**config.mk**
```make
export PLATFORM = asap7
export DESIGN_NAME = gray_monitor
export DESIGN_NICKNAME = d
export VERILOG_FILES = /design/src/rtl/gray_mon_pkg.sv /design/src/rtl/gray2bin.sv /design/src/rtl/gray_monitor.sv
export SDC_FILE = /design/constraint.sdc
export NUM_CORES = 1
export LEC_CHECK = 0
export BUFFER_PORTS_ARGS = -buffer_cell BUFx2_ASAP7_75t_R
export CORE_ASPECT_RATIO = 1.5
export CORE_MARGIN = 2.5
export CORE_UTILIZATION = 40
export CORNER = BC
export DETAILED_ROUTE_END_ITERATION = 12
export HOLD_SLACK_MARGIN = 12.0
export SLEW_MARGIN = 10
export SYNTH_ARGS = -nofsm -noshare
export SYNTH_HDL_FRONTEND = slang
export SYNTH_SLANG_ARGS = --single-unit
```
**constraint.sdc**
```tcl
# times in ps, capacitances in fF
create_clock -name clk -period 280 [get_ports clk]
set_input_delay 70 -clock clk [delete_from_list [all_inputs] [get_ports clk]]
set_output_delay 70 -clock clk [all_outputs]
set_load 10 [all_outputs]
```
**src/rtl/gray_mon_pkg.sv**
```systemverilog
// Shared types, default widths and the gray-to-binary helper for the gray_monitor block.
package gray_mon_pkg;

  localparam int DEF_WIDTH     = 4;
  localparam int DEF_ERR_CNT_W = 8;

  typedef enum logic [1:0] {
    INIT  = 2'd0,
    TRACK = 2'd1,
    FAULT = 2'd2
  } state_t;

  // Bit i of the binary value is the XOR of all gray bits at or above i.
  function automatic logic [DEF_WIDTH-1:0] gray_to_bin(input logic [DEF_WIDTH-1:0] g);
    logic [DEF_WIDTH-1:0] b;
    b = '0;
    for (int i = 0; i < DEF_WIDTH; i++) begin
      b[i] = ^(g >> i);
    end
    return b;
  endfunction

endpackage

```
**src/rtl/gray2bin.sv**
```systemverilog
// Combinational gray-to-binary decoder, zero latency, no flow control.
// Uses the package helper at the default width, a generic prefix-XOR otherwise.
module gray2bin
  import gray_mon_pkg::*;
#(
  parameter int WIDTH = DEF_WIDTH
) (
  input  logic [WIDTH-1:0] gray,
  output logic [WIDTH-1:0] bin
);

  if (WIDTH == DEF_WIDTH) begin : g_def
    assign bin = gray_to_bin(gray);
  end else begin : g_gen
    for (genvar i = 0; i < WIDTH; i++) begin : g_bit
      assign bin[i] = ^gray[WIDTH-1:i];
    end
  end

endmodule

```
**src/rtl/gray_monitor.sv**
```systemverilog
// Samples/decodes a gray code on en and classifies each transition; 1-cycle registered latency, no backpressure.
// GRAY_MON_ERRCNT_EN: when defined, err_cnt is a saturating error counter; otherwise err_cnt is tied to 0.
module gray_monitor
  import gray_mon_pkg::*;
#(
  parameter int WIDTH     = DEF_WIDTH,
  parameter int ERR_CNT_W = DEF_ERR_CNT_W
) (
  input  logic                 clk,
  input  logic                 rst,
  input  logic                 en,
  input  logic [WIDTH-1:0]     gray_in,
  input  logic                 clr,
  output logic [WIDTH-1:0]     bin_out,
  output logic                 bin_valid,
  output logic                 step_up,
  output logic                 step_dn,
  output logic                 hold,
  output logic                 err,
  output logic                 err_sticky,
  output logic [ERR_CNT_W-1:0] err_cnt
);

  state_t           state;
  state_t           state_nxt;
  logic [WIDTH-1:0] bin_dec;
  logic [WIDTH-1:0] prev;
  logic             is_up;
  logic             is_dn;
  logic             is_hold;
  logic             is_bad;

  logic [WIDTH-1:0] bin_nxt;
  logic [WIDTH-1:0] prev_nxt;
  logic             valid_nxt;
  logic             up_nxt;
  logic             dn_nxt;
  logic             hold_nxt;
  logic             err_nxt;
  logic             sticky_nxt;

  gray2bin #(.WIDTH(WIDTH)) u_dec (
    .gray (gray_in),
    .bin  (bin_dec)
  );

  // Modulo-2^WIDTH compare, so the top-to-zero wrap counts as a legal step.
  assign is_up   = (bin_dec == WIDTH'(prev + WIDTH'(1)));
  assign is_dn   = (bin_dec == WIDTH'(prev - WIDTH'(1)));
  assign is_hold = (bin_dec == prev);
  assign is_bad  = !(is_up || is_dn || is_hold);

  always_ff @(posedge clk) begin
    if (rst) begin
      state      <= INIT;
      prev       <= '0;
      bin_out    <= '0;
      bin_valid  <= 1'b0;
      step_up    <= 1'b0;
      step_dn    <= 1'b0;
      hold       <= 1'b0;
      err        <= 1'b0;
      err_sticky <= 1'b0;
    end else begin
      state      <= state_nxt;
      prev       <= prev_nxt;
      bin_out    <= bin_nxt;
      bin_valid  <= valid_nxt;
      step_up    <= up_nxt;
      step_dn    <= dn_nxt;
      hold       <= hold_nxt;
      err        <= err_nxt;
      err_sticky <= sticky_nxt;
    end
  end

  always_comb begin
    state_nxt = state;
    if (clr) begin
      state_nxt = INIT;
    end else if (en) begin
      case (state)
        INIT:    state_nxt = TRACK;
        TRACK:   state_nxt = is_bad ? FAULT : TRACK;
        FAULT:   state_nxt = FAULT;
        default: state_nxt = INIT;
      endcase
    end
  end

  always_comb begin
    prev_nxt   = prev;
    bin_nxt    = bin_out;
    valid_nxt  = bin_valid;
    up_nxt     = 1'b0;
    dn_nxt     = 1'b0;
    hold_nxt   = 1'b0;
    err_nxt    = 1'b0;
    sticky_nxt = err_sticky;
    if (clr) begin
      valid_nxt  = 1'b0;
      sticky_nxt = 1'b0;
    end else if (en) begin
      prev_nxt  = bin_dec;
      bin_nxt   = bin_dec;
      valid_nxt = 1'b1;
      // The first sample after reset/clear only seeds the reference.
      if (state != INIT) begin
        up_nxt   = is_up;
        dn_nxt   = !is_up && is_dn;
        hold_nxt = is_hold;
        err_nxt  = is_bad;
        if (is_bad) sticky_nxt = 1'b1;
      end
    end
  end

`ifdef GRAY_MON_ERRCNT_EN
  logic [ERR_CNT_W-1:0] cnt_q;

  always_ff @(posedge clk) begin
    if (rst || clr) begin
      cnt_q <= '0;
    end else if (err_nxt && !(&cnt_q)) begin
      cnt_q <= cnt_q + ERR_CNT_W'(1);
    end
  end

  assign err_cnt = cnt_q;
`else
  assign err_cnt = '0;
`endif

endmodule

```
# Yosys cells after proc, flatten, opt, wreduce, memory -nomap -nowiden
# Cells that the tools add are included.
dict set report word_totals {
  ff_bits 12
  inputBits 8
  out_inout_bits 18
  word_cells 36
}
dict set report op_classes {
  addsub 2
  n_eq_ne 5
  mux 2
  n_bitwise 4
  n_reduce_logical 15
}
# op n
set op_table {}
lappend op_table {{$reduce_xor A4 Y1} 4}
lappend op_table {{$eq A4 B4 Y1} 3}
lappend op_table {{$pmux W2 S3} 1}
lappend op_table {{$add A4 B1 Y4 const B} 1}
lappend op_table {{$not A1 Y1} 4}
lappend op_table {{$reduce_or A4 Y1} 1}
lappend op_table {{$sub A4 B1 Y4 const B} 1}
lappend op_table {{$reduce_and A3 Y1} 1}
lappend op_table {{$eq A2 B1 Y1 const B} 1}
lappend op_table {{$eq A2 B2 Y1 const B} 1}
lappend op_table {{$logic_not A1 Y1} 2}
lappend op_table {{$logic_not A2 Y1} 1}
lappend op_table {{$logic_or A1 B1 Y1} 2}
lappend op_table {{$mux W2} 1}
lappend op_table {{$reduce_and A2 Y1} 1}
lappend op_table {{$reduce_bool A2 Y1} 1}
lappend op_table {{$reduce_or A2 Y1} 1}
lappend op_table {{$logic_and A1 B1 Y1} 1}

# Longest topological paths before layout
# Gate-level depths: netlist (run 1).
dict set report depth {
  depth_word 6
  depth_mapped 7
  depth_no_buf 6
}

# Cells and area by module
# Synthesis (run 1) repeated with hierarchy kept, for this count alone.
dict set report hier_totals {
  hier_cells 98
  hier_area_um2 11.883
}
# mod instances cells_per_inst area_each_um2 seq_area_each_um2
set by_module_without_submodules {}
lappend by_module_without_submodules {gray_monitor 1 93 11.139 3.499}
lappend by_module_without_submodules {gray2bin 1 5 0.744 0.000}

# Worst setup path before layout (run 1)
# OpenSTA, ideal clock, no wires.
dict set report synth_timing {
  path_type {input to register}
  start {input port gray_in[2]}
  end {register state[0]}
  setup_ps 15.2
  arrival_ps 217.7
  required_ps 264.8
  setup_slack_ps 47.1
  stages 7
  path_buffers 1
  path_cell_list {BUFx6f -> XNOR2x1 -> XNOR2x1 -> XOR2x1 -> AO211x2 -> OA31x2 -> OA211x2}
}
dict set report synth_via {
  elab_chain_len 6
  word_cells_on_any_way 10
  cone_classes {eq/ne (3); mux (2); reduce/logical (5)}
}
# element line
set synth_lines {}
lappend synth_lines {{from (decl)} gray_monitor.sv:12} ;# input logic [WIDTH-1:0] gray_in,
lappend synth_lines {{$reduce_xor A4 Y1} gray_mon_pkg.sv:18} ;# b[i] = ^(g >> i);
lappend synth_lines {{$eq A4 B4 Y1, on equally long branches} {gray_monitor.sv:48, gray_monitor.sv:49}}
lappend synth_lines {{$logic_or A1 B1 Y1} gray_monitor.sv:51} ;# assign is_bad = !(is_up || is_dn || is_hold);
lappend synth_lines {{$logic_or A1 B1 Y1 *} gray_monitor.sv:51}
lappend synth_lines {{$mux W2 *} gray_monitor.sv:84} ;# TRACK: state_nxt = is_bad ? FAULT : TRACK;
lappend synth_lines {{$pmux W2 S3 *} gray_monitor.sv:82} ;# case (state)
lappend synth_lines {{to (signal assigned)} gray_monitor.sv:65} ;# state <= state_nxt;
lappend synth_lines {{to (decl)} gray_monitor.sv:24} ;# state_t state;
# Every way passes the cells marked *; elsewhere a longest branch is shown, timed or not.
# A chain may end at the register's enable or synchronous reset.

# Worst setup path in the final report (run 1)
# Same ends and word-level chain as after synthesis.

==> flow_metrics.tcl, run 1 <==
set metrics [dict create \
    outcome "finished clean" \
    hold_class "reg -> reg" \
    die_x_um 9.60 \
    core_sq_um 29.4 \
    fmax_ghz 4.66 \
    cts_root_buffer "BUFx2" \
    power.total_mw 0.191 \
    grt.overflow.total 0 \
    start_kind "primary input" \
    num_antenna_cells 0 \
    avgSynthCellArea_sq_um 0.121 \
    wl_m3_um 129 \
    clock_path_buffers 2 \
    drtPass1Iterations 2 \
    vias 829 \
    synth_top_area_cell "DFFHQNx1" \
    routedLengthm2_um 74 \
    ys_seq_elements 12 \
    io_buffer_count 17 \
    ys_warn_count 1 \
    utilization 0.510 \
    ios 26 \
    min_period_over_period 0.766 \
    mostFrequentLayoutCell "BUFx2" \
    cts_tree "done" \
    fin_crit_ps 214 \
    numCtsBuffers 3 \
    cp-end-kind "register" \
    netlist_area_sq_um 12.7 \
    synth_top_area_share 0.276 \
    layout_common_cells "BUFx2 (20), INVx1 (16), DFFHQNx1 (12)" \
    critPathMaxFanout 9 \
    hold_viol 0 \
    wire_per_inst_um 1.52 \
    fin_ws_ps 65.5 \
    clk_latency_ps 30 \
    cts_setup_buffers 0 \
    ys_types 28 \
    drive_gt1_frac 0.372 \
    hpwl_um 233 \
    grt_use_total 0.0284 \
    hold_buffers 0 \
    yosysSeqAreaShare 0.276 \
    htreeDepth 1 \
    synth_cells 105 \
    synth.top_cells.by_area "DFFHQNx1 (28%), BUFx2 (6.3%), AND3x1 (6.2%)" \
    wirelength_um 257 \
    die_h_um 11.9 \
    cts.sinks 12 \
    rsz0062_at_grt "no" \
    drt_iter0_markers 3 \
    setup_tns_ps 0 \
    nNetsFinal 130 \
    cp_data_arrival_time_ps 236 \
    drv_cap 0 \
    grt_pass1_wl_um 408 \
    hold-worst-slack_ps 43.5 \
    finalSetupViolCount 0 \
    relSlewSlack 0.833 \
    grt_pass1_vias 858 \
    wl_m4_um 29 \
    skew_ps 2.39 \
    rows 24 \
    cts_resized 0 \
    report.final.slew_viol_count 0 \
    grt_max_degree 10 \
    power_density_nw_per_um2 12700 \
    initial_core_util 0.431 \
    worstSetupPathType "in -> reg" \
    peakVddDrop_mv 2.84 \
    ant_nets 0 \
    die-area_sq_um 114 \
    area_growth_pct 18.4 \
    p_leak_nw 8.57 \
    clkTransAtPathRegs_ps 18 \
    tightest_slew_ps 53.5 \
    drc_errors 0 \
    required_ps 302 \
    post-place-ws_ps 28.3 \
    viasPerCell 4.91 \
    place_congestion 0.506 \
]
-- stage by stage --
stage               instance area (sq um)  std cells
global route                         15.0        169
global placement                     14.7        165
floorplan                            13.0        112
CTS                                  15.0        169
detailed placement                   14.7        165
finish                               15.0        169
-- logic make-up after synthesis --
kind of cell,count (synthesis),synth area share
compound gates,23,0.216
flops,12,0.276
simple gates,29,0.227
other cells,1,0.00345
xor+xnor,11,0.143
buf+inv,29,0.135
-- cells in the mapped netlist --
master / number
INVx1: 16
DFFHQNx1: 12
BUFx2: 11
AND3x1: 9
AO21x1: 7
OA211x2: 6
NOR2x1: 4
XNOR2x2: 4
XOR2x2: 4
NAND2x1: 3
OA21x2: 3
OR3x1: 3
OR4x1: 3
NAND3x1: 2
NOR3x1: 2
OAI21x1: 2
OR2x2: 2
XNOR2x1: 2
AND2x2: 1
AO211x2: 1
AOI211x1: 1
AOI21x1: 1
BUFx6f: 1
INVx2: 1
OA22x2: 1
OA31x2: 1
TIELOx1: 1
XOR2x1: 1
-- worst paths after layout --
check	start	end	slack (ps)	cells after the start
max	gray_in[2]	state[0]	66	7
min	err_sticky	err_sticky	44	2
max reg2reg	prev[2]	state[0]	80	6
min reg2reg	err_sticky	err_sticky	44	2
-- critical path, cell delays in order --
cell and delay, ps:
BUFx2 23, XNOR2x1 22, XNOR2x1 26, XOR2x1 27, AO211x2 23, OA31x2 24
OA211x2 21
-- per-layer routing --
layer,share of wire,GRT usage,up-vias
M3,0.50,0.0610,34
M6,0,0,0
M1,-,-,359
M2,0.29,0.0426,421
M5,0.089,0.0144,0
M7,0,0,-
M4,0.11,0.0204,15
-- flip-flops by register name, summed over array words and instances, names as in the netlist --
name	count
bin_valid	1
err	1
err_sticky	1
hold	1
prev	4
state	2
step_dn	1
step_up	1
-- power by group --
| group | internal, mW | leakage (nW) | switching, mW |
|---|---|---|---|
| sequential | 0.0677 | 1.96 | 0.00357 |
| clock | 0.0230 | 0.217 | 0.0221 |
| combinational | 0.0311 | 6.39 | 0.0437 |
| total | 0.122 | 8.57 | 0.0694 |
-- final cells by class --
class / instances / area [sq um]
Timing Repair Buffer: 17 / 1.24
Tap cell: 48 / 1.40
Inverter: 17 / 0.758
Clock buffer: 4 / 0.335
Sequential cell: 12 / 3.50
Fill cell: 178 / 14.4
Multi-Input combinational cell: 63 / 7.42
Tie cell: 8 / 0.350
Power figures use the tool's default switching activity.
==> run 2: changes to the inputs <==
--- a/config.mk
+++ b/config.mk
@@ -5,6 +5,7 @@
 export SDC_FILE = /design/constraint.sdc
 export NUM_CORES = 1
 export LEC_CHECK = 0
+export ABC_AREA = 1
 export BUFFER_PORTS_ARGS = -buffer_cell BUFx2_ASAP7_75t_R
 export CORE_ASPECT_RATIO = 1.5
 export CORE_MARGIN = 2.5
==> constraint.sdc (replaced) <==
# times in ps, capacitances in fF
create_clock -name clk -period 220 [get_ports clk]
set_input_delay 55 -clock clk [delete_from_list [all_inputs] [get_ports clk]]
set_output_delay 55 -clock clk [all_outputs]
set_load 10 [all_outputs]
==> run 2 against run 1 <==
  * Hold slack lost 0.70 ps
  * First-iteration DRC count rose to 4.0 times the previous value
  * Sequential power rose by 25%
  * Synthesized area shrank 0.12%
  * Critical endpoint is now err_sticky
  * Largest cell class unchanged
  * Largest power group unchanged
==> flow_metrics.tcl, run 2 <==
set metrics [dict create \
    outcome "finished clean" \
    rrSetupSlack_ps 32 \
    avgSynthCellArea_sq_um 0.114 \
    clkTransAtPathRegs_ps 18 \
    clock_path_buffers 2 \
    synth-compound-area-share 0.181 \
    ant_nets 0 \
    peakVddDrop_mv 3.53 \
    largest_reg_flops 4 \
    worstSetupPathType "in -> reg" \
    cp_data_arrival_time_ps 210 \
    min_path_cells 1 \
    finalSetupViolCount 0 \
    grt_pass1_vias 847 \
    synth_top_area_share 0.276 \
    grt_pass1_wl_um 379 \
    reg_top3 "prev (4), state (2)" \
    rsz0062_at_grt "no" \
    rows 24 \
    placed_cells 184 \
    critPathMaxFanout 5 \
    die_h_um 11.9 \
    power_density_nw_per_um2 16900 \
    drv_cap 0 \
    core_sq_um 29.4 \
    synth-simple-area-share 0.266 \
    min_period_over_period 0.863 \
    ys_seq_elements 12 \
    p_leak_nw 9.58 \
    post-place-ws_ps -3.95 \
    htreeDepth 1 \
    fin_ws_ps 30.2 \
    yosysSeqAreaShare 0.276 \
    synth_fa_ha_area_frac 0 \
    tightest_slew_ps 44.1 \
    cts_root_buffer "BUFx2" \
    grt_use_total 0.0263 \
    stdcell_count 188 \
    slowest_stage "XOR2x2" \
    nNetsFinal 149 \
    wire_per_inst_um 1.26 \
    reg2reg_to "err_sticky" \
    synth.top_cells.by_area "DFFHQNx1 (28%), NOR2x1 (12%), XOR2x2 (8.9%)" \
    largest_register "prev" \
    cts.sinks 12 \
    cts_tree "done" \
    place_congestion 0.501 \
    cts_resized 0 \
    drt_iter0_markers 12 \
    hold_end "state[1]" \
    area_growth_pct 27.5 \
    report.final.slew_viol_count 0 \
    ios 26 \
    relSlewSlack 0.862 \
    hold_buffers 0 \
    synth_comb_area_leader "simple AND/OR/NAND/NOR gates" \
    cts_setup_buffers 0 \
    start_kind "primary input" \
    layout_common_cells "INVx1 (22), BUFx2 (20), NOR2x1 (18)" \
    ys_warn_count 1 \
    drtPass1Iterations 2 \
    power.total_mw 0.273 \
    cp-end-kind "register" \
    synthTopCellsByCount "INVx1 (22), NOR2x1 (18), DFFHQNx1 (12)" \
    wirelength_um 237 \
    async_flop_share 0 \
    synthXorXnorAreaFrac 0.142 \
    max_stage_delay_ps 32 \
    io_buffer_count 17 \
    r2r-start "prev[0]" \
    die-area_sq_um 114 \
    hold_class "reg -> reg" \
    mostFrequentLayoutCell "INVx1" \
    viasPerCell 4.53 \
    hpwl_um 218 \
    crit_top_cell "XOR2x2" \
    synth.most_common_cell "INVx1" \
    numCtsBuffers 3 \
    fin_crit_ps 190 \
    drive_gt1_frac 0.379 \
    hold_start "state[1]" \
    die_x_um 9.59 \
    rr_worst_depth 9 \
    ys_types 21 \
    hold_viol 0 \
    fmax_ghz 5.27 \
    final.fill_count 202 \
    required_ps 240 \
    synth_top_area_cell "DFFHQNx1" \
    initial_core_util 0.431 \
    vias 852 \
    synth_ff_type "DFFHQNx1" \
    drc_errors 0 \
    skew_ps 1.72 \
    num_antenna_cells 0 \
    netlist_area_sq_um 12.7 \
    utilization 0.549 \
    clk_latency_ps 31 \
    grt_max_degree 8 \
    grt.overflow.total 0 \
    cp_cell_sequence "BUFx2, XOR2x2, XOR2x2, XOR2x1, NAND2x1, INVx2, NAND2x2, NAND3x2, OAI21x1" \
    synth_cells 111 \
]
## run 2: cell count changes in the layout (fill, tap and decap cells not counted), sizes merged, moves of 3 or more
| cell | delta |
|---|---|
| XNOR2 | -4 |
| INV | +7 |
| NOR2 | +15 |
| BUF | +9 |
| OAI21 | +6 |
| AND3 | -8 |
| NAND2 | +7 |
| AO21 | -3 |
| OA211 | -3 |
| OR3 | -3 |
| XOR2 | +4 |
## run 2: critical path: cells and delay by family
kind / cells / cell delay, ps
XOR/XNOR: 3 / 78
buffers and inverters: 2 / 23
AO/OA/AOI/OAI: 1 / 10
AND/OR/NAND/NOR: 3 / 41
## run 2: through the flow
step	area [sq um]	TNS [ps]	hold slack, ps
floorplan	13.0	0	40.6
global placement	15.8	-2.27	42.7
detailed placement	15.8	-9.11	43.4
CTS	16.1	0	43.3
global route	16.1	0	44.7
finish	16.1	0	42.8
## run 2: worst max path at each step
stage               startpoint          to  slack [ps]  cells past startpoint
detailed placement  gray_in[3]    state[1]          -4                      9
finish              gray_in[3]  err_sticky          30                      9
CTS                 gray_in[3]  err_sticky          30                      9
floorplan           gray_in[2]    state[0]          15                      9
global route           prev[1]  err_sticky          23                      9
global placement    gray_in[3]    state[1]          -2                      9
## run 2: where the power goes
part           leakage [nW]  switching [mW]  internal, mW
Combinational          7.40          0.0737        0.0505
Sequential             1.96         0.00318        0.0858
Clock                 0.217          0.0304        0.0293
Total                  9.58           0.107         0.166
## run 2: logic make-up after synthesis
group,Yosys count
other,1
AND/OR/NAND/NOR,34
flip-flops,12
buffers and inverters,32
XOR/XNOR,11
AO/OA/AOI/OAI,21
## run 2: cell type report
class                           count  area (sq um)  area share
Clock buffer                        4         0.335      0.0208
Tie cell                            8         0.350      0.0217
Timing Repair Buffer               26          2.03       0.126
Tap cell                           48          1.40      0.0867
Multi-Input combinational cell     66          7.45       0.462
Sequential cell                    12          3.50       0.217
Inverter                           24          1.08      0.0668
## run 2: layer usage
metal,GRT usage,wire length [um],share of wire
M2,0.0424,74,0.31
M3,0.0556,118,0.50
M4,0.0182,26,0.11
M5,0.0119,17,0.072
M6,0,0,0
M7,0,0,0
==> run 3: changes to the inputs <==
--- a/config.mk
+++ b/config.mk
@@ -13,7 +13,10 @@
 export CORNER = BC
 export DETAILED_ROUTE_END_ITERATION = 12
 export HOLD_SLACK_MARGIN = 12.0
+export PLACE_DENSITY = 0.65
 export SLEW_MARGIN = 10
 export SYNTH_ARGS = -nofsm -noshare
 export SYNTH_HDL_FRONTEND = slang
+export SYNTH_HIERARCHICAL = 1
+export SYNTH_MINIMUM_KEEP_SIZE = 0
 export SYNTH_SLANG_ARGS = --single-unit
==> run 3 against run 2 <==
  * First-iteration DRC count down 58%
  * Clock skew down 0.18 ps
  * Core utilization down 0.81 points
  * Synthesized cell count down 14%
  * Sequential cell count unchanged
  * Sequential share of layout area up 2.7 points
  * Via count down 14%
  * Register-to-register slack better by 13 ps
  * Critical endpoint is now state[1]
==> flow_metrics.tcl, run 3 <==
set metrics [dict create \
    outcome "finished clean" \
    skew_ps 1.54 \
    power_density_nw_per_um2 17700 \
    drtPass1Iterations 3 \
    core_sq_um 26.5 \
    grt_max_degree 8 \
    grt_pass1_vias 806 \
    reg_top3 "prev (4), state (2)" \
    num_antenna_cells 0 \
    htreeDepth 1 \
    synthTopCellsByCount "INVx1 (17), DFFHQNx1 (12), BUFx2 (9), OA21x2 (9), NOR2x1 (8)" \
    mostFrequentLayoutCell "BUFx2" \
    yosysSeqAreaShare 0.310 \
    cts_resized 0 \
    ys_types 25 \
    async_flop_share 0 \
    clock_path_buffers 2 \
    synth-simple-area-share 0.254 \
    clkTransAtPathRegs_ps 17 \
    grt_use_total 0.0261 \
    die_x_um 9.33 \
    initial_core_util 0.425 \
    hold_start "en" \
    wirelength_um 213 \
    die_h_um 11.5 \
    fmax_ghz 4.76 \
    max_stage_delay_ps 35 \
    relSlewSlack 0.878 \
    r2r-start "prev[1]" \
    min_path_cells 2 \
    ant_nets 0 \
    peakVddDrop_mv 5.33 \
    tightest_slew_ps 39.1 \
    clk_latency_ps 30 \
    ys_seq_elements 12 \
    path_delay_family "XOR/XNOR gates" \
    cts_setup_buffers 0 \
    nNetsFinal 128 \
    drt_iter0_markers 5 \
    synth_cells 95 \
    required_ps 243 \
    wire_per_inst_um 1.29 \
    synth.most_common_cell "INVx1" \
    post-place-ws_ps -27.9 \
    synth_comb_area_leader "simple AND/OR/NAND/NOR gates" \
    routedLengthm2_um 58 \
    worstSetupPathType "in -> reg" \
    drc_errors 0 \
    wl_m3_um 111 \
    min_period_over_period 0.955 \
    netlist_area_sq_um 11.3 \
    synth-compound-area-share 0.203 \
    cts_tree "done" \
    grt.overflow.total 0 \
    cp-end-kind "register" \
    hold_class "in -> reg" \
    fin_ws_ps 9.86 \
    synth.top_cells.by_area "DFFHQNx1 (31%), OA21x2 (8.2%), INVx1 (6.6%)" \
    critPathMaxFanout 4 \
    slowest_stage "XOR2x2" \
    fin_crit_ps 210 \
    synth_top_area_cell "DFFHQNx1" \
    avgSynthCellArea_sq_um 0.119 \
    cp_data_arrival_time_ps 233 \
    rrSetupSlack_ps 45 \
    die-area_sq_um 107 \
    largest_register "prev" \
    start_kind "primary input" \
    ys_warn_count 33 \
    cts.sinks 12 \
    area_growth_pct 27.2 \
    wl_m4_um 28 \
    rows 23 \
    hold_buffers 0 \
    hold-worst-slack_ps 33.2 \
    cp-startpoint "gray_in[3]" \
    synthXorXnorAreaFrac 0.105 \
    rsz0062_at_grt "no" \
    drive_gt1_frac 0.403 \
    largest_reg_flops 4 \
    report.final.slew_viol_count 0 \
    cts_root_buffer "BUFx2" \
    numCtsBuffers 3 \
    synth_top_area_share 0.310 \
    rr_worst_depth 7 \
    synth_fa_ha_area_frac 0 \
    drv_cap 0 \
    place_congestion 0.489 \
    cp_num_cells 11 \
    ios 26 \
    vias 731 \
    finalSetupViolCount 0 \
    power.total_mw 0.254 \
    synth_ff_type "DFFHQNx1" \
    cp_cell_sequence "BUFx2, XOR2x2, XOR2x1, XOR2x2, NAND2x2, OAI21x1, NOR2x2, AOI21x1, NAND2x2, AOI21x1, AND2x4" \
    layout_common_cells "BUFx2 (20), INVx1 (17), DFFHQNx1 (12)" \
    hold_viol 0 \
    crit_buf_inv 1 \
    viasPerCell 4.43 \
    hpwl_um 201 \
    grt_pass1_wl_um 351 \
    io_buffer_count 17 \
    p_leak_nw 8.42 \
]
-- run 3: changes by cell type after synthesis, sizes merged, moves of 3 or more --
| cell | change |
|---|---|
| INV | -7 |
| NOR2 | -10 |
| OAI21 | -4 |
| XOR2 | -3 |
| OA21 | +6 |
-- run 3: cells by family (layout without fill, tap and decap cells) --
kind of cell	count (synthesis)	after routing
AND/OR/NAND/NOR	28	28
buffers and inverters	26	43
XOR/XNOR	7	7
flip-flops	12	12
AO/OA/AOI/OAI	21	21
other	1	8
-- run 3: worst register-to-register path, stage by stage (launching register included) --
cell and delay, ps:
DFFHQNx1 50, XOR2x2 34, NAND2x2 15, NOR3x1 16, AOI21x1 16, NAND2x2 9, AOI21x1 14, AND2x4 15
-- run 3: final timing paths --
kind,endpoint
setup reg to reg,state[1]
setup / recovery,state[1]
hold reg to reg,err_sticky
hold / removal,state[0]
-- run 3: routing by layer --
layer,track usage,vias to the layer above,part of all wire
M6,0,0,0
M4,0.0225,16,0.13
M5,0.0122,0,0.066
M3,0.0582,34,0.52
M1,-,318,-
M2,0.0347,363,0.27
M7,0,-,0
-- run 3: area by class of cell --
class,count,area (sq um)
Timing Repair Buffer,22,1.74
Clock buffer,4,0.335
Inverter,17,0.744
Tie cell,8,0.350
Multi-Input combinational cell,56,6.33
Fill cell,173,12.2
Tap cell,46,1.34
Sequential cell,12,3.50
-- run 3: report_power, final --
part / switching, mW / total (mW) / internal (mW)
Clock: 0.0291 / 0.0584 / 0.0293
Combinational: 0.0665 / 0.106 / 0.0397
Sequential: 0.00370 / 0.0897 / 0.0860
Total: 0.0993 / 0.254 / 0.155
-- run 3: stage by stage --
step           cell area, sq um   util  instances  setup TNS [ps]
2_1_floorplan              11.6      -        102           -20.7
3_3_place_gp               14.0  0.528        161           -95.0
3_5_place_dp               14.0  0.528        161            -102
4_1_cts                    14.3  0.541        165               0
5_1_grt                    14.3  0.541        165               0
6_report                   14.3  0.541        165               0
